[config.mk]
export PLATFORM = asap7
export DESIGN_NAME = in_fm_tile_ctrl
export DESIGN_NICKNAME = d
export VERILOG_FILES = /design/src/rtl/cnn_accel_pkg.sv /design/src/rtl/in_fm_addr_gen.sv /design/src/rtl/in_fm_tile_ctrl.sv
export SDC_FILE = /design/constraint.sdc
export NUM_CORES = 1
export LEC_CHECK = 0
export BUFFER_PORTS_ARGS = -buffer_cell BUFx2_ASAP7_75t_R
export CAP_MARGIN = 20
export CORE_AREA = 0.8 0.8 14.7 14.9
export CORNER = BC
export CTS_BUF_LIST = BUFx8_ASAP7_75t_R
export CTS_CLUSTER_SIZE = 20
export DETAILED_ROUTE_END_ITERATION = 10
export DIE_AREA = 0 0 15.5 15.7
export HOLD_SLACK_MARGIN = 10.0
export MAX_ROUTING_LAYER = M5
export PLACE_DENSITY = 0.73
export SETUP_SLACK_MARGIN = 2.0
export SLEW_MARGIN = 5
export SYNTH_ARGS = -nofsm -noshare
export SYNTH_HDL_FRONTEND = slang
export SYNTH_HIERARCHICAL = 1
export SYNTH_MINIMUM_KEEP_SIZE = 0
export SYNTH_SLANG_ARGS = --single-unit
[constraint.sdc]
# times in ps, capacitances in fF
create_clock -name clk -period 330 [get_ports clk]
set_input_delay 82.5 -clock clk [delete_from_list [all_inputs] [get_ports clk]]
set_output_delay 82.5 -clock clk [all_outputs]
set_load 10 [all_outputs]
[src/rtl/cnn_accel_pkg.sv]
// Shared CNN accelerator definitions: tile sequencer FSM encoding and
// elaboration-time helpers for derived tile geometry.
//   calc_ro / calc_co : output rows / cols of a K x K, stride-S window sweep
//   calc_nrd          : bank reads per tile, (Tm/4)*K*K*RO*CO
//   clog2_u           : ceil(log2(v)), 0 for v <= 1
package cnn_accel_pkg;

  typedef enum logic [2:0] {
    ST_IDLE  = 3'd0,
    ST_RST   = 3'd1,
    ST_LOAD  = 3'd2,
    ST_READ  = 3'd3,
    ST_DRAIN = 3'd4,
    ST_DONE  = 3'd5
  } fsm_state_e;

  function automatic int unsigned calc_ro(input int unsigned tr, input int unsigned k,
                                          input int unsigned s);
    return (tr - k) / s + 1;
  endfunction

  function automatic int unsigned calc_co(input int unsigned tc, input int unsigned k,
                                          input int unsigned s);
    return (tc - k) / s + 1;
  endfunction

  function automatic int unsigned calc_nrd(input int unsigned tm, input int unsigned k,
                                           input int unsigned ro, input int unsigned co);
    return (tm / 4) * k * k * ro * co;
  endfunction

  function automatic int unsigned clog2_u(input int unsigned v);
    int unsigned r;
    r = 0;
    while ((64'd1 << r) < 64'(v)) r++;
    return r;
  endfunction

endpackage

[src/rtl/in_fm_addr_gen.sv]
// Nested read-pattern counters for the input feature-map banks.
// Loop order outermost first: g, kr, kc, r, c. The address is built from
// incremental base registers so no runtime multiplier is needed.
//   clk, rst : clock, synchronous active-low reset
//   clr_i    : clear all counters and bases
//   step_i   : advance to the next address
//   addr_c   : current address g*Tr*Tc + (r*S+kr)*Tc + (c*S+kc)
//   first_c  : all counters at zero
//   last_c   : all counters at their maximum
//   wrap_c   : final address consumed this cycle (step_i && last_c)
module in_fm_addr_gen
  import cnn_accel_pkg::*;
#(
  parameter int unsigned AW = 16,
  parameter int unsigned Tm = 16,
  parameter int unsigned Tr = 64,
  parameter int unsigned Tc = 16,
  parameter int unsigned K  = 3,
  parameter int unsigned S  = 1
) (
  input  logic          clk,
  input  logic          rst,
  input  logic          clr_i,
  input  logic          step_i,
  output logic [AW-1:0] addr_c,
  output logic          first_c,
  output logic          last_c,
  output logic          wrap_c
);

  localparam int unsigned RO    = calc_ro(Tr, K, S);
  localparam int unsigned CO    = calc_co(Tc, K, S);
  localparam int unsigned NG    = Tm / 4;
  localparam int unsigned MAXA  = (NG > K) ? NG : K;
  localparam int unsigned MAXB  = (RO > CO) ? RO : CO;
  localparam int unsigned MAXC  = (MAXA > MAXB) ? MAXA : MAXB;
  localparam int unsigned CW    = (clog2_u(MAXC) < 1) ? 1 : clog2_u(MAXC);

  localparam logic [AW-1:0] G_STEP  = AW'(Tr * Tc);
  localparam logic [AW-1:0] KR_STEP = AW'(Tc);
  localparam logic [AW-1:0] R_STEP  = AW'(S * Tc);
  localparam logic [AW-1:0] C_STEP  = AW'(S);

  logic [CW-1:0] g_q, g_d, kr_q, kr_d, kc_q, kc_d, r_q, r_d, c_q, c_d;
  logic [AW-1:0] g_base_q, g_base_d, kr_base_q, kr_base_d;
  logic [AW-1:0] row_base_q, row_base_d, col_q, col_d;
  logic          c_end, r_end, kc_end, kr_end, g_end;

  assign c_end  = (c_q  == CW'(CO - 1));
  assign r_end  = (r_q  == CW'(RO - 1));
  assign kc_end = (kc_q == CW'(K - 1));
  assign kr_end = (kr_q == CW'(K - 1));
  assign g_end  = (g_q  == CW'(NG - 1));

  assign addr_c  = g_base_q + kr_base_q + AW'(kc_q) + row_base_q + col_q;
  assign first_c = (g_q == '0) && (kr_q == '0) && (kc_q == '0) && (r_q == '0) && (c_q == '0);
  assign last_c  = c_end && r_end && kc_end && kr_end && g_end;
  assign wrap_c  = step_i && last_c;

  // Ripple-carry style update: an inner counter at max clears and carries outward.
  always_comb begin
    g_d        = g_q;
    kr_d       = kr_q;
    kc_d       = kc_q;
    r_d        = r_q;
    c_d        = c_q;
    g_base_d   = g_base_q;
    kr_base_d  = kr_base_q;
    row_base_d = row_base_q;
    col_d      = col_q;
    if (clr_i) begin
      g_d        = '0;
      kr_d       = '0;
      kc_d       = '0;
      r_d        = '0;
      c_d        = '0;
      g_base_d   = '0;
      kr_base_d  = '0;
      row_base_d = '0;
      col_d      = '0;
    end else if (step_i) begin
      if (c_end) begin
        c_d   = '0;
        col_d = '0;
        if (r_end) begin
          r_d        = '0;
          row_base_d = '0;
          if (kc_end) begin
            kc_d = '0;
            if (kr_end) begin
              kr_d      = '0;
              kr_base_d = '0;
              if (g_end) begin
                g_d      = '0;
                g_base_d = '0;
              end else begin
                g_d      = g_q + CW'(1);
                g_base_d = g_base_q + G_STEP;
              end
            end else begin
              kr_d      = kr_q + CW'(1);
              kr_base_d = kr_base_q + KR_STEP;
            end
          end else begin
            kc_d = kc_q + CW'(1);
          end
        end else begin
          r_d        = r_q + CW'(1);
          row_base_d = row_base_q + R_STEP;
        end
      end else begin
        c_d   = c_q + CW'(1);
        col_d = col_q + C_STEP;
      end
    end
  end

  always_ff @(posedge clk) begin
    if (!rst) begin
      g_q        <= '0;
      kr_q       <= '0;
      kc_q       <= '0;
      r_q        <= '0;
      c_q        <= '0;
      g_base_q   <= '0;
      kr_base_q  <= '0;
      row_base_q <= '0;
      col_q      <= '0;
    end else begin
      g_q        <= g_d;
      kr_q       <= kr_d;
      kc_q       <= kc_d;
      r_q        <= r_d;
      c_q        <= c_d;
      g_base_q   <= g_base_d;
      kr_base_q  <= kr_base_d;
      row_base_q <= row_base_d;
      col_q      <= col_d;
    end
  end

endmodule

[src/rtl/in_fm_tile_ctrl.sv]
// Tile-level sequencer for the 4-bank input feature-map buffer: resets the
// buffer, starts and waits for its load, then sweeps the convolution read
// pattern on all four bank address ports.
//   clk, rst          : clock, synchronous active-low reset
//   tile_start        : begin a tile (ignored unless idle)
//   tile_done         : 1-cycle pulse in DONE, with the last read's data valid
//   busy              : tile in progress
//   conv_tile_reset   : 1-cycle pulse to the buffer counters
//   in_fm_load_start  : 1-cycle pulse starting the buffer load
//   in_fm_load_done   : buffer load complete (level)
//   stall             : PE back-pressure, freezes the read sweep
//   rd_addr0..3       : bank read addresses (identical)
//   rd_valid          : bank read data valid (1 cycle after the address)
//   acc_first/last    : first / last read of the tile, aligned with rd_valid
module in_fm_tile_ctrl
  import cnn_accel_pkg::*;
#(
  parameter int unsigned AW = 16,
  parameter int unsigned Tm = 16,
  parameter int unsigned Tr = 64,
  parameter int unsigned Tc = 16,
  parameter int unsigned K  = 3,
  parameter int unsigned S  = 1
) (
  input  logic          clk,
  input  logic          rst,
  input  logic          tile_start,
  output logic          tile_done,
  output logic          busy,
  output logic          conv_tile_reset,
  output logic          in_fm_load_start,
  input  logic          in_fm_load_done,
  input  logic          stall,
  output logic [AW-1:0] rd_addr0,
  output logic [AW-1:0] rd_addr1,
  output logic [AW-1:0] rd_addr2,
  output logic [AW-1:0] rd_addr3,
  output logic          rd_valid,
  output logic          acc_first,
  output logic          acc_last
);

  localparam int unsigned NRD  = calc_nrd(Tm, K, calc_ro(Tr, K, S), calc_co(Tc, K, S));
  localparam logic [63:0] FOOT = 64'(Tm / 4) * 64'(Tr) * 64'(Tc);

  if ((Tm % 4) != 0 || Tm == 0 || NRD == 0 || FOOT > (64'd1 << AW)) begin : g_param_chk
    $error("in_fm_tile_ctrl: tile does not fit the bank address space");
  end

  fsm_state_e    state_q, state_d;
  logic          step_c;
  logic [AW-1:0] addr_c;
  logic          first_c, last_c, wrap_c;

  logic          tile_done_q, tile_done_d, busy_q, busy_d;
  logic          conv_rst_q, conv_rst_d, load_start_q, load_start_d;
  logic [AW-1:0] rd_addr_q, rd_addr_d;
  logic          iss_q, iss_d, first_q, first_d, last_q, last_d;
  logic          rd_valid_q, rd_valid_d, acc_first_q, acc_first_d, acc_last_q, acc_last_d;

  assign step_c = (state_q == ST_READ) && !stall;

  in_fm_addr_gen #(
    .AW (AW),
    .Tm (Tm),
    .Tr (Tr),
    .Tc (Tc),
    .K  (K),
    .S  (S)
  ) u_addr_gen (
    .clk     (clk),
    .rst     (rst),
    .clr_i   (state_q == ST_RST),
    .step_i  (step_c),
    .addr_c  (addr_c),
    .first_c (first_c),
    .last_c  (last_c),
    .wrap_c  (wrap_c)
  );

  // State register
  always_ff @(posedge clk) begin
    if (!rst) state_q <= ST_IDLE;
    else      state_q <= state_d;
  end

  // Next state; load_done is stale during the first LOAD cycle (load_start_q high)
  always_comb begin
    state_d = state_q;
    case (state_q)
      ST_IDLE:  if (tile_start) state_d = ST_RST;
      ST_RST:   state_d = ST_LOAD;
      ST_LOAD:  if (!load_start_q && in_fm_load_done) state_d = ST_READ;
      ST_READ:  if (wrap_c) state_d = ST_DRAIN;
      ST_DRAIN: state_d = ST_DONE;
      ST_DONE:  state_d = ST_IDLE;
      default:  state_d = ST_IDLE;
    endcase
  end

  // Output next values; the valid/flag pair is a 2-stage pipe (address, then data)
  always_comb begin
    conv_rst_d   = (state_d == ST_RST);
    load_start_d = (state_q == ST_RST);
    busy_d       = (state_d != ST_IDLE);
    tile_done_d  = (state_d == ST_DONE);
    rd_addr_d    = step_c ? addr_c : rd_addr_q;
    iss_d        = step_c;
    first_d      = step_c && first_c;
    last_d       = step_c && last_c;
    rd_valid_d   = iss_q;
    acc_first_d  = first_q;
    acc_last_d   = last_q;
  end

  always_ff @(posedge clk) begin
    if (!rst) begin
      conv_rst_q   <= 1'b0;
      load_start_q <= 1'b0;
      busy_q       <= 1'b0;
      tile_done_q  <= 1'b0;
      rd_addr_q    <= '0;
      iss_q        <= 1'b0;
      first_q      <= 1'b0;
      last_q       <= 1'b0;
      rd_valid_q   <= 1'b0;
      acc_first_q  <= 1'b0;
      acc_last_q   <= 1'b0;
    end else begin
      conv_rst_q   <= conv_rst_d;
      load_start_q <= load_start_d;
      busy_q       <= busy_d;
      tile_done_q  <= tile_done_d;
      rd_addr_q    <= rd_addr_d;
      iss_q        <= iss_d;
      first_q      <= first_d;
      last_q       <= last_d;
      rd_valid_q   <= rd_valid_d;
      acc_first_q  <= acc_first_d;
      acc_last_q   <= acc_last_d;
    end
  end

  assign tile_done        = tile_done_q;
  assign busy             = busy_q;
  assign conv_tile_reset  = conv_rst_q;
  assign in_fm_load_start = load_start_q;
  assign rd_addr0         = rd_addr_q;
  assign rd_addr1         = rd_addr_q;
  assign rd_addr2         = rd_addr_q;
  assign rd_addr3         = rd_addr_q;
  assign rd_valid         = rd_valid_q;
  assign acc_first        = acc_first_q;
  assign acc_last         = acc_last_q;

endmodule

[asap7_excerpts/config.mk]
# Excerpt of asap7/config.mk
# The design's config.mk overrides what is set with ?=.
export DONT_USE_CELLS          = *x1p*_ASAP7* *xp*_ASAP7*
export DONT_USE_CELLS          += SDF* ICG*
export IO_PLACER_H             ?= M4
export IO_PLACER_V             ?= M5
export PLACE_DENSITY ?= 0.60
export MIN_ROUTING_LAYER       ?= M2
export MIN_CLK_ROUTING_LAYER   ?= M4
export MAX_ROUTING_LAYER       ?= M7
[asap7_excerpts/tech.lef]
# Excerpt of asap7/lef/asap7_tech_1x_201209.lef
LAYER M2
  TYPE ROUTING ;
  DIRECTION HORIZONTAL ;
  WIDTH 0.018 ;
  PITCH 0.045 0.036 ;
END M2
LAYER M3
  TYPE ROUTING ;
  DIRECTION VERTICAL ;
  PITCH 0.036 ;
  WIDTH 0.018 ;
END M3
LAYER M4
  TYPE ROUTING ;
  DIRECTION HORIZONTAL ;
  PITCH 0.048 ;
  WIDTH 0.024 ;
END M4
LAYER M5
  TYPE ROUTING ;
  DIRECTION VERTICAL ;
  PITCH 0.048 ;
  WIDTH 0.024 ;
END M5
LAYER M6
  TYPE ROUTING ;
  DIRECTION HORIZONTAL ;
  PITCH 0.064 ;
  WIDTH 0.032 ;
END M6
LAYER M7
  TYPE ROUTING ;
  DIRECTION VERTICAL ;
  PITCH 0.064 ;
  WIDTH 0.032 ;
  TYPE ROUTING ;
  DIRECTION VERTICAL ;
END M7
# Excerpt of asap7/lef/asap7sc7p5t_28_R_1x_220121a.lef
SITE asap7sc7p5t
  CLASS CORE ;
  SIZE 0.054 BY 0.270 ;
END asap7sc7p5t
[asap7_excerpts/setRC.tcl]
# Excerpt of asap7/setRC.tcl
# Resistance in kohm and capacitance in fF, per um of wire. Final timing uses extracted values instead.
set_layer_rc -layer M2 -resistance 4.62311E-02 -capacitance 1.84542E-01
set_layer_rc -layer M3 -resistance 3.63251E-02 -capacitance 1.53955E-01
set_layer_rc -layer M4 -resistance 2.03083E-02 -capacitance 1.89434E-01
set_layer_rc -layer M5 -resistance 1.93005E-02 -capacitance 1.71593E-01
set_layer_rc -layer M6 -resistance 1.18619E-02 -capacitance 1.76146E-01
set_layer_rc -layer M7 -resistance 1.25311E-02 -capacitance 1.47030E-01
set_wire_rc -signal -resistance 3.23151E-02 -capacitance 1.73323E-01
set_wire_rc -clock -resistance 5.13971E-02 -capacitance 1.44549E-01
[asap7_excerpts/cells.lib]
/* Excerpt of the cell library that the flow read, with its values unchanged. Cells: for some kinds
   of gate, the type with the most total area after synthesis (run 1). Some cells of the worst setup
   path after layout (run 1) are included. Some of that path's arcs have their delay table, in full.
   Where several tables fit an arc's edges, the slowest sets its delay; tables that set no delay on
   this path are left out. Further tables are examples, with their first few index points only.
   Units and nominal conditions, the same in each file, are given once. Everything else is left out.
   */
/* asap7/lib/NLDM/asap7sc7p5t_INVBUF_RVT_FF_nldm_220122.lib.gz */
library (asap7sc7p5t_INVBUF_RVT_FF_nldm_211120) {
  delay_model : table_lookup;
  capacitive_load_unit (1,ff);
  leakage_power_unit : "1pW";
  time_unit : "1ps";
  voltage_unit : "1V";
  nom_temperature : 0;
  nom_voltage : 0.77;
  operating_conditions (PVT_0P77V_0C) {
    process : 1;
    temperature : 0;
    voltage : 0.77;
  }
  lu_table_template (delay_template_7x7_x1) {
    variable_1 : input_net_transition;
    variable_2 : total_output_net_capacitance;
  }
  cell (BUFx2_ASAP7_75t_R) {
    area : 0.0729;
    leakage_power () {
      value : 86.9786;
    }
    pin (Y) {
      direction : output;
      function : "A";
      max_capacitance : 92.16;
    }
    pin (A) {
      direction : input;
      capacitance : 0.577042;
    }
  }
  cell (INVx1_ASAP7_75t_R) {
    area : 0.04374;
    pin (Y) {
      direction : output;
      function : "!A";
      max_capacitance : 46.08;
      timing () {
        related_pin : "A";
        timing_sense : negative_unate;
        timing_type : combinational;
        cell_fall (delay_template_7x7_x1) {
          index_1 ("5, 10, 20, 40, 80, 160, 320");
          index_2 ("0.72, 1.44, 2.88, 5.76, 11.52, 23.04, 46.08");
          values ( \
            "4.69356, 6.37879, 9.72935, 16.3992, 29.7051, 56.2699, 109.458", \
            "5.91043, 7.93671, 11.3697, 17.9746, 31.2557, 57.8164, 110.967", \
            "7.4414, 10.1602, 14.3589, 21.2492, 34.4354, 61.0358, 114.182", \
            "9.35102, 13.0167, 18.6943, 27.2499, 40.9069, 67.4718, 120.526", \
            "11.6061, 16.525, 24.021, 35.6269, 53.035, 80.1167, 133.667", \
            "14.0438, 20.6049, 30.6629, 45.8437, 69.4384, 104.651, 159.314", \
            "15.9662, 24.7547, 38.2493, 58.9832, 90.5531, 137.12, 207.424" \
          );
        }
      }
    }
    pin (A) {
      direction : input;
      capacitance : 0.683716;
    }
  }
}
/* asap7/lib/NLDM/asap7sc7p5t_SIMPLE_RVT_FF_nldm_211120.lib.gz */
library (asap7sc7p5t_SIMPLE_RVT_FF_nldm_250407) {
  lu_table_template (delay_template_7x7) {
    variable_1 : input_net_transition;
    variable_2 : total_output_net_capacitance;
  }
  power_lut_template (power_template_7x7) {
    variable_1 : input_transition_time;
    variable_2 : total_output_net_capacitance;
  }
  cell (FAx1_ASAP7_75t_R) {
    area : 0.20412;
    pin (CON) {
      direction : output;
      function : "(!A * !B) + (!A * !CI) + (!B * !CI)";
      max_capacitance : 46.08;
    }
    pin (SN) {
      direction : output;
      function : "(A * B * !CI) + (A * !B * CI) + (!A * B * CI) + (!A * !B * !CI)";
      max_capacitance : 46.08;
      timing () {
        related_pin : "CON";
        timing_sense : negative_unate;
        timing_type : combinational_rise;
        when : "(!A * !B * CI)";
        cell_rise (delay_template_7x7) {
          index_1 ("5, 10, 20, 40, 80, 160, 320");
          index_2 ("0.72, 1.44, 2.88, 5.76, 11.52, 23.04, 46.08");
          values ( \
            "8.37064, 11.2409, 16.8314, 27.8786, 49.8797, 93.8211, 181.665", \
            "9.98035, 12.8611, 18.4918, 29.5638, 51.5913, 95.5521, 183.401", \
            "12.8218, 16.15, 21.8342, 32.9483, 55.0037, 98.9777, 186.85", \
            "16.6515, 21.0538, 28.2091, 39.7575, 61.8768, 105.893, 193.825", \
            "21.8325, 27.6352, 37.2531, 52.181, 75.6198, 119.698, 207.678", \
            "29.0808, 36.6809, 49.4258, 69.3199, 100.054, 147.357, 235.385", \
            "39.6029, 49.5919, 66.1028, 92.4013, 133.344, 195.7, 290.761" \
          );
        }
      }
    }
    pin (A) {
      direction : input;
      capacitance : 2.04328;
    }
    pin (B) {
      direction : input;
      capacitance : 2.24198;
    }
    pin (CI) {
      direction : input;
      capacitance : 1.65129;
    }
  }
  cell (NAND2x1_ASAP7_75t_R) {
    area : 0.08748;
    pin (Y) {
      direction : output;
      function : "(!A) + (!B)";
      max_capacitance : 46.08;
      timing () {
        related_pin : "A";
        timing_sense : negative_unate;
        timing_type : combinational;
        cell_fall (delay_template_7x7) {
          index_1 ("5, 10, 20, 40, 80, 160, 320");
          index_2 ("0.72, 1.44, 2.88, 5.76, 11.52, 23.04, 46.08");
          values ( \
            "5.66927, 7.16922, 10.1039, 15.9125, 27.5107, 50.6501, 96.9405", \
            "6.52672, 8.19198, 11.166, 17.006, 28.6087, 51.7564, 98.1068", \
            "7.63134, 9.55224, 12.9468, 19.0134, 30.6546, 53.8143, 100.117", \
            "8.94421, 11.3913, 15.4823, 22.4075, 34.6387, 57.8623, 104.193", \
            "9.953, 13.2663, 18.6856, 27.2252, 41.2865, 65.868, 112.31", \
            "9.6086, 14.2916, 21.6946, 33.1222, 50.7565, 79.1378, 128.274", \
            "6.20106, 12.6839, 22.9249, 38.5928, 61.92, 97.5273, 154.559" \
          );
        }
      }
    }
    pin (A) {
      direction : input;
      capacitance : 1.07898;
    }
    pin (B) {
      direction : input;
      capacitance : 1.08055;
    }
  }
  cell (XOR2x2_ASAP7_75t_R) {
    area : 0.16038;
    cell_leakage_power : 157.72;
    leakage_power () {
      value : 157.72;
    }
    pin (Y) {
      direction : output;
      function : "(A * !B) + (!A * B)";
      max_capacitance : 92.16;
      internal_power () {
        related_pin : "B";
        rise_power (power_template_7x7) {
          index_1 ("5, 10");
          index_2 ("1.44, 2.88, 5.76");
          values ( \
            "1.3127, 1.32641, 1.34903", \
            "1.30027, 1.31675, 1.33465" \
          );
        }
      }
    }
    pin (A) {
      direction : input;
      capacitance : 0.995826;
    }
    pin (B) {
      direction : input;
      capacitance : 1.08174;
    }
  }
}
/* asap7/lib/NLDM/asap7sc7p5t_SEQ_RVT_FF_nldm_220123.lib */
library (asap7sc7p5t_SEQ_RVT_FF_nldm_220123) {
  power_lut_template (passive_power_template_7x1) {
    variable_1 : input_transition_time;
  }
  cell (DFFHQNx1_ASAP7_75t_R) {
    area : 0.2916;
    leakage_power () {
      value : 150.698;
    }
    pin (QN) {
      direction : output;
      function : "IQN";
      max_capacitance : 46.08;
    }
    pin (CLK) {
      direction : input;
      capacitance : 0.52201;
      internal_power () {
        when : "(!D * !QN)";
        fall_power (passive_power_template_7x1) {
          index_1 ("5, 10");
          values ( \
            "0.729938, 0.724046" \
          );
        }
      }
    }
    pin (D) {
      direction : input;
      capacitance : 0.62135;
    }
    ff (IQN,IQNN) {
      clocked_on : "CLK";
      next_state : "!D";
    }
  }
}
The excerpt's cells in the synthesized netlist (run 1)

Instances and area:

| cell type                     | count | total area (µm²) |
|---|---|---|
| DFFHQNx1                      | 105   | 30.618 |
| XOR2x2                        | 40    | 6.415 |
| BUFx2                         | 67    | 4.884 |
| FAx1                          | 21    | 4.287 |
| NAND2x1                       | 42    | 3.674 |
| INVx1                         | 66    | 2.887 |
| types not in the excerpt (37) | 395   | 42.034 |
| all cells                     | 736   | 94.799 |

Worst setup path after layout (run 1), arc by arc

Loads are pin plus wire capacitance. Wire resistance can move a delay away from a plain table lookup.

Kind: register -> register
Clock arrival at the launching flip-flop: 43.5 ps

Arc by arc:

| cell type | timing arc | edges        | wire delay to the input (ps) | slew at the input (ps) | output load (fF) | arc delay (ps) |
|---|---|---|---|---|---|---|
| DFFHQNx1  | CLK to QN  | rise to rise | 0.0                          | 15.8                   | 1.90             | 41.8 |
| XOR2x2    | B to Y     | rise to rise | 0.1                          | 20.3                   | 1.75             | 28.9 |
| FAx1      | CI to CON  | rise to fall | 0.1                          | 10.0                   | 2.28             | 18.9 |
| FAx1      | CON to SN  | fall to rise | 0.0                          | 31.2                   | 0.73             | 15.0 |
| INVx1     | A to Y     | rise to fall | 0.1                          | 25.7                   | 1.75             | 11.9 |
| FAx1      | CI to SN   | fall to rise | 0.2                          | 15.0                   | 1.91             | 42.5 |
| XNOR2x2   | B to Y     | rise to rise | 0.1                          | 45.1                   | 1.49             | 28.7 |
| AND5x1    | B to Y     | rise to rise | 0.1                          | 9.8                    | 1.06             | 28.4 |
| OA31x2    | A2 to Y    | rise to rise | 0.1                          | 14.0                   | 2.13             | 23.1 |
| AO31x2    | A2 to Y    | rise to rise | 0.3                          | 11.9                   | 2.68             | 19.2 |
| BUFx3     | A to Y     | rise to rise | 0.2                          | 13.6                   | 2.56             | 15.3 |
| NAND2x1   | A to Y     | rise to fall | 0.3                          | 8.7                    | 0.68             | 6.2 |
| AND5x1    | A to Y     | fall to fall | 0.0                          | 7.8                    | 0.68             | 14.4 |
| OR4x1     | B to Y     | fall to fall | 0.0                          | 6.6                    | 0.77             | 24.2 |
| OA211x2   | C to Y     | fall to fall | 0.1                          | 10.6                   | 0.65             | 27.3 |

Arrival: 391.2 ps
Data required time: 370.4 ps
Setup slack: -20.9 ps

==> results of run 1 <==
[repair_timing]
action,CTS,global route
endpoints found under the setup margin,10,10
resized for setup,3,0
setup buffers,8,4
pin swaps,8,11
endpoints found under the hold margin,0,0
[per-stage QoR]
stage | cells | util, % | power [W]
after floorplan | 738 | - | 0.0005831
after global placement | 924 | 53.70 | 0.0005888
after detailed placement | 924 | 53.70 | 0.0005896
after CTS | 948 | 55.49 | 0.0009120
after global routing | 952 | 55.67 | 0.0009262
final | 952 | 55.67 | 0.0009074
[cells by family (layout without fill, tap and decap cells)]
| family | count (synthesis) | after routing | share of synthesized area (%) |
|---|---|---|---|
| simple gates | 295 | 295 | 29.41 |
| buf+inv | 147 | 257 | 9.859 |
| flops | 105 | 105 | 32.30 |
| compound gates | 86 | 86 | 10.63 |
| xor+xnor | 69 | 69 | 11.67 |
| fa+ha+maj | 32 | 32 | 6.044 |
| other cells | 2 | 4 | 0.09228 |
[layer usage]
| metal | vias to the layer above | GRT usage (%) |
|---|---|---|
| M1 | 2613 | - |
| M2 | 3486 | 17.81 |
| M4 | 28 | 2.415 |
| M7 | - | - |
| M5 | 0 | 1.504 |
| M3 | 283 | 17.95 |
| M6 | 0 | - |
[registers in the layout, indices dropped and copies added (netlist names), 3 cells and up]
signal / count
u_addr_gen/row_base_q: 12
u_addr_gen/g_base_q: 6
u_addr_gen/c_q: 6
u_addr_gen/kc_q: 6
u_addr_gen/r_q: 6
u_addr_gen/kr_q: 6
u_addr_gen/kr_base_q: 12
u_addr_gen/col_q: 16
rd_addr0: 16
u_addr_gen/g_q: 6
state_q: 3
[power by group]
| group | switching, W | total (W) | internal [W] |
|---|---|---|---|
| sequential | 0.00000309 | 0.000487 | 0.000484 |
| combinational | 0.0000586 | 0.0000855 | 0.0000269 |
| clock | 0.000192 | 0.000334 | 0.000142 |
| total | 0.000254 | 0.000907 | 0.000653 |
[final cells by class]
| cell class | instances | area (µm²) |
|---|---|---|
| fillers | 943 | 86.37 |
| multi-input cells | 482 | 54.75 |
| flip-flops and latches | 105 | 30.63 |
| repair buffers | 173 | 14.10 |
| inverters | 68 | 3.047 |
| well taps | 104 | 3.033 |
| clock buffers | 9 | 1.575 |
| clock inverters | 7 | 1.166 |
| tie cells | 4 | 0.1750 |
[worst max path at each step]
stage                         to  slack, ps  depth (start not counted)
finish              rd_addr0[14]        -21                         13
global placement    rd_addr0[13]        -24                         12
CTS                 rd_addr0[12]        -21                         12
floorplan           rd_addr0[13]        -39                         11
detailed placement  rd_addr0[12]        -31                         12
global route        rd_addr0[14]        -32                         13
[worst min-delay path, stage by stage, from the launching register on]
cell      delay [ps]
DFFHQNx1          36
INVx1              5
AND2x2            14
[placed cells by master, fill, tap and decap left out, types with 10 or more instances in the layout]
master and n:
OR2x2 30, BUFx2 75, OAI21x1 23, AND4x1 18, INVx1 63, DFFHQNx1 104, OR3x1 31, OA21x2 14
AO21x1 10, MAJx2 11, AND2x2 47, NOR2x1 13, AND3x1 53, OR4x1 21, NAND2x1 42, OA211x2 20
OR5x1 13, XNOR2x2 29, FAx1 21, BUFx3 97, XOR2x2 40
==> impl_metrics.toml, run 1 <==
[detailed_routing]
highest-signal-layer = "M5"
detailroute.wirelength.m4_um = 127
drt_first_iter_violations = 171
drtPass1Iterations = 4
routedLengthm2_um = 632
routed_via_density = 6.733
totalWireLength_um = 1625
wl_m3_um = 843
wire_per_inst_um = 1.707
count_of_unresolved_drc_violations_after_routing = 0
detail-route-antenna-nets = 0
detailroute.via_count = 6410

[setup_path]
worst_setup_path_start_kind = "register"
path_class = "register to register"
crit_path_cell_trace = "XOR2x2 -> FAx1 -> INVx1 -> FAx1 -> XNOR2x2 -> AND5x1 -> OA31x2 -> AO31x2 -> BUFx3 -> NAND2x1 -> AND5x1 -> OR4x1 -> OA211x2"
critical_path.reg2reg.endpoint = "rd_addr0[14]"
worst-r2r-cell-count = 13
reg2reg_setup_slack_ps = -21
critical_path.top_delay_family = "adder cells"
cp.arrival_ps = 391
worst_path_max_delay_cell = "FAx1"
critical_path.startpoint = "u_addr_gen/kr_base_q[4]"
cp_data_required_time_ps = 370
crit-reg2reg-launch = "u_addr_gen/kr_base_q[4]"
type_of_element_capturing_the_critical_path = "register"
worstPathMaxFanout = 3
max_stage_delay_on_crit_path_ps = 43
critPathBufInv = 2

[die]
placeableCoreArea_um2 = 194.8
die_height_um = 15.70
initial_utilization_pct = 48.65
core.rowCount = 52
chipWidth_um = 15.50
io-pin-count = 76
die-area_um2 = 243.4

[cells_and_area]
nets = 869
antenna-diode-count = 0
final_layout_size_suffix_gt1_share_pct = 47.88
final_design_area_no_fill_um2 = 108.5
syn_to_final_growth_pct = 14.43

[timing]
finalCriticalPeriod_ps = 350.9
worstMarginPinSlew_ps = 87.44
setup_total_negative_slack_ps = -97.44
hold_viol_final = 0
timing.final.ws_setup_ps = -20.89
hold-worst-slack_ps = 41.40
setup_viol = 7
fmax_mhz = 2850
drv_slew = 0
timing.final.crit_share_pct = 106.3
timing.clock.skew_ps = 4.077
rsz0062_at_grt = "true"
max_slew_margin_pct = 72.67

[synthesis]
ys_async_sr_fraction_pct = 0
syn_area_per_cell_um2 = 0.1288
yosysWarningCount = 33
netlist_area_before_placement_um2 = 94.80
syn_inst = 736
synth-seq-cells = 105
yosysTopAreaCell = "DFFHQNx1"
synth_top_cell_area_share_pct = 32.30
area_contributors_post_synth = "DFFHQNx1, XOR2x2, BUFx2"
synth_flop_cell = "DFFHQNx1"
post_synth_most_frequent_cells = "DFFHQNx1, BUFx2, INVx1"
ys_types = 43
synth_sequential_area_ratio_pct = 32.30
post-synth-top-count-cell = "DFFHQNx1"

[hold_path]
whs_endpoint = "acc_first"
hold_depth = 2
hold_start = "acc_first_d"
hp-class = "register to register"

[grt]
grt_first_pass_wirelength_um = 2702
grt_pass1_vias = 6066
globalRoute.totalOverflow = 0
largest_net_degree_at_the_start_of_global_routing = 30
gr-usage-all-layers_pct = 10.71

[placed_design]
finalWeightedCongestion = 0.6296
placedInstanceArea_um2 = 104.6
detailed_place_hpwl_um = 1293
place_ws_ps = -30.81
port_buffers = 75

[power_and_ir_drop]
total_leakage_power_nw = 80.97
powerDensity_nw_per_um2 = 8365
power.ir.vdd_worst_uv = 3119

[clocking]
clock-root-buffer = "BUFx8"
cts.sink_count = 105
tritoncts = "done"
tritoncts.num_buffers = 9
worst_skew_pair.late_latency_ps = 44
cts.clk_slew.worst_paths_ps = 16
cts-htree-levels = 3
max-clock-path-buffers = 2
postCtsHoldBufs = 0

[outcome]
status = "complete, but fails checks"
violations_in_the_final_reports = "setup timing"

[job]
max_cap_viol_count = 0
Power figures use the tool's default switching activity.
==> run 2: changes to the inputs <==
--- a/config.mk
+++ b/config.mk
@@ -5,14 +5,15 @@
 export SDC_FILE = /design/constraint.sdc
 export NUM_CORES = 1
 export LEC_CHECK = 0
+export ABC_AREA = 1
 export BUFFER_PORTS_ARGS = -buffer_cell BUFx2_ASAP7_75t_R
 export CAP_MARGIN = 20
-export CORE_AREA = 0.8 0.8 14.7 14.9
+export CORE_AREA = 0.8 0.8 15.3 15.5
 export CORNER = BC
 export CTS_BUF_LIST = BUFx8_ASAP7_75t_R
 export CTS_CLUSTER_SIZE = 20
 export DETAILED_ROUTE_END_ITERATION = 10
-export DIE_AREA = 0 0 15.5 15.7
+export DIE_AREA = 0 0 16.1 16.3
 export HOLD_SLACK_MARGIN = 10.0
 export MAX_ROUTING_LAYER = M5
 export PLACE_DENSITY = 0.73
==> run 2 against run 1 <==
  * The flow still finishes with violations (setup timing)
  * Maximum frequency is 5.0% higher
  * Utilization is 0.28 points lower
  * First-iteration DRC count is 5.8% lower
  * Sequential cell count stayed put
  * Register-to-register slack better by 17 ps
  * Non-clock buffer count is 22 lower
  * Clock power is 7.5% higher
  * Die area is 7.8% higher
  * Sequential power hardly changed
  * Global-route usage is 0.37 points lower
  * Critical endpoint is now rd_addr0[15]
  * Synthesized cell count is 17% higher
==> impl_metrics.toml, run 2 <==
[outcome]
violations_in_the_final_reports = "setup timing"
status = "complete, but fails checks"

[cells_and_area]
final_cell_count_no_fill = 1070
layout.cells.most_common = "INVx1"
syn_to_final_growth_pct = 13.39
nets = 983
layout_common_cells = "INVx1, NAND2x1, DFFHQNx1"
final_layout_size_suffix_gt1_share_pct = 34.41
antenna-diode-count = 0
nFillCells = 1067
finalCoreUtilization_pct = 55.40

[setup_path]
worstPathMaxFanout = 3
crit-reg2reg-launch = "u_addr_gen/kr_base_q[10]"
critical_path.reg2reg.endpoint = "rd_addr0[15]"
type_of_element_capturing_the_critical_path = "register"
setup.worst_path.end = "rd_addr0[15]"
cp.arrival_ps = 365
cp_data_required_time_ps = 361
critical_path.startpoint = "u_addr_gen/kr_base_q[10]"
worst_setup_path_start_kind = "register"
reg2reg_setup_slack_ps = -4
path_class = "register to register"
worst-r2r-cell-count = 15

[die]
chipWidth_um = 16.10
initial_utilization_pct = 48.85
die-area_um2 = 262.4
placeableCoreArea_um2 = 211.0
core.rowCount = 54
io-pin-count = 76
die_height_um = 16.30

[timing]
setup_viol = 2
max_slew_margin_pct = 69.46
finalCriticalPeriod_ps = 334.3
timing.clock.skew_ps = 3.112
fmax_mhz = 2992
drv_slew = 0
timing.final.ws_setup_ps = -4.267
hold_viol_final = 0
rsz0062_at_grt = "true"
worstMarginPinSlew_ps = 97.73
timing.final.crit_share_pct = 101.3

[power_and_ir_drop]
powerDensity_nw_per_um2 = 7815
total_leakage_power_nw = 81.39
power.ir.vdd_worst_uv = 2966

[synthesis]
netlist_area_before_placement_um2 = 103.1
post-synth-top-count-cell = "INVx1"
syn_area_per_cell_um2 = 0.1194
synth_flop_cell = "DFFHQNx1"
yosysWarningCount = 33
synth_sequential_area_ratio_pct = 29.70
yosysTopAreaCell = "DFFHQNx1"
area_contributors_post_synth = "DFFHQNx1, NAND2x1, XOR2x2"
synth_top_cell_area_share_pct = 29.70
syn_inst = 863
ys_types = 42
post_synth_most_frequent_cells = "INVx1, NAND2x1, DFFHQNx1"
ys_async_sr_fraction_pct = 0
synth-seq-cells = 105

[clocking]
cts.sink_count = 105
cts.clk_slew.worst_paths_ps = 17
cts-htree-levels = 3
worst_skew_pair.late_latency_ps = 44
clock-root-buffer = "BUFx8"
tritoncts.num_buffers = 9
tritoncts = "done"
max-clock-path-buffers = 2

[grt]
grt_first_pass_wirelength_um = 2779
globalRoute.totalOverflow = 0
grt_pass1_vias = 6271
largest_net_degree_at_the_start_of_global_routing = 31
gr-usage-all-layers_pct = 10.34

[placed_design]
finalWeightedCongestion = 0.6094
detailed_place_hpwl_um = 1329
placed_cells = 1035
port_buffers = 75

[detailed_routing]
detailroute.via_count = 6742
routed_via_density = 6.301
totalWireLength_um = 1675
count_of_unresolved_drc_violations_after_routing = 0
drt_first_iter_violations = 161
drtPass1Iterations = 3
detail-route-antenna-nets = 0
wire_per_inst_um = 1.565

[hold_path]
hold_start = "acc_last_d"
hp-class = "register to register"

[job]
max_cap_viol_count = 0
[run 2: worst max-delay path: stages (launching register included)]
cell and delay, ps:
DFFHQNx2 45, INVx2 10, FAx1 46, FAx1 43, BUFx3 19, XOR2x2 26
XOR2x2 23, AND2x4 16, AO21x1 17, INVx1 10, OAI21x1 14, NAND2x1 15
NAND3x1 9, NAND2x1 10, NAND2x1 8, AOI21x1 9
[run 2: routing by layer]
layer  routed length (µm)  share of wire (%)  GRT usage [%]  vias to the layer above
M1                      -                  -              -                     2827
M2                    663                 40          17.66                     3616
M3                    847                 51          16.66                      257
M4                    125                7.5          2.188                       42
M5                     39                2.3          2.036                        0
M6                      0                  0              -                        0
M7                      0                  0              -                        -
[run 2: stage by stage]
step,worst slack [ps],setup TNS [ps],power (W),instance area [µm²],hold WS [ps]
CTS,-9.977,-18.24,0.0009174,115.3,33.45
global route,-16.78,-58.84,0.0009341,116.9,34.11
detailed placement,-16.10,-46.70,0.0005731,111.4,33.06
finish,-4.267,-6.636,0.0009135,116.9,33.75
global placement,-12.19,-32.53,0.0005726,111.4,32.93
floorplan,-13.01,-32.12,0.0005629,103.4,32.84
[run 2: cell families (layout without fill, tap and decap cells)]
kind of cell	count (synthesis)	after routing	share of synthesized area, %
and+or+nand+nor	345	345	33.32
adders and majority gates	22	22	4.286
buffers and inverters	210	307	11.57
AOI/OAI and AO/OA	130	130	13.41
xor gates and xnor gates	49	49	7.624
other	2	4	0.08487
DFF	105	105	29.70
[run 2: timing repair]
action / CTS / global route
gates resized for setup: 0 / 11
pin swaps: 9 / 25
endpoints found under the setup margin: 5 / 5
cloned: 0 / 0
setup buffers: 4 / 15
hold buffers: 0 / 0
[run 2: worst min path at each step]
stage / end / cells past startpoint
after floorplan: acc_first / 1
after global placement: rd_valid / 1
after detailed placement: acc_last / 1
after CTS: acc_last / 1
after global routing: rd_valid / 1
final: acc_last / 1
[run 2: final cells by class]
| type | instances | area, µm² | area share (%) |
|---|---|---|---|
| clock buffer | 9 | 1.575 | 1.347 |
| multi-input combinational | 546 | 60.70 | 51.93 |
| sequential | 105 | 30.63 | 26.21 |
| inverter | 140 | 6.517 | 5.576 |
| timing repair buffer | 151 | 12.17 | 10.42 |
| tie | 4 | 0.1750 | 0.1497 |
| clock inverter | 7 | 1.968 | 1.684 |
| tap | 108 | 3.149 | 2.694 |
[run 2: power breakdown]
group / internal (W) / total [W] / leakage (nW) / switching (W)
sequential: 0.000483 / 0.000487 / 17.4 / 0.00000384
combinational: 0.0000206 / 0.0000680 / 61.9 / 0.0000474
clock: 0.000149 / 0.000359 / 2.17 / 0.000210
total: 0.000652 / 0.000914 / 81.4 / 0.000261
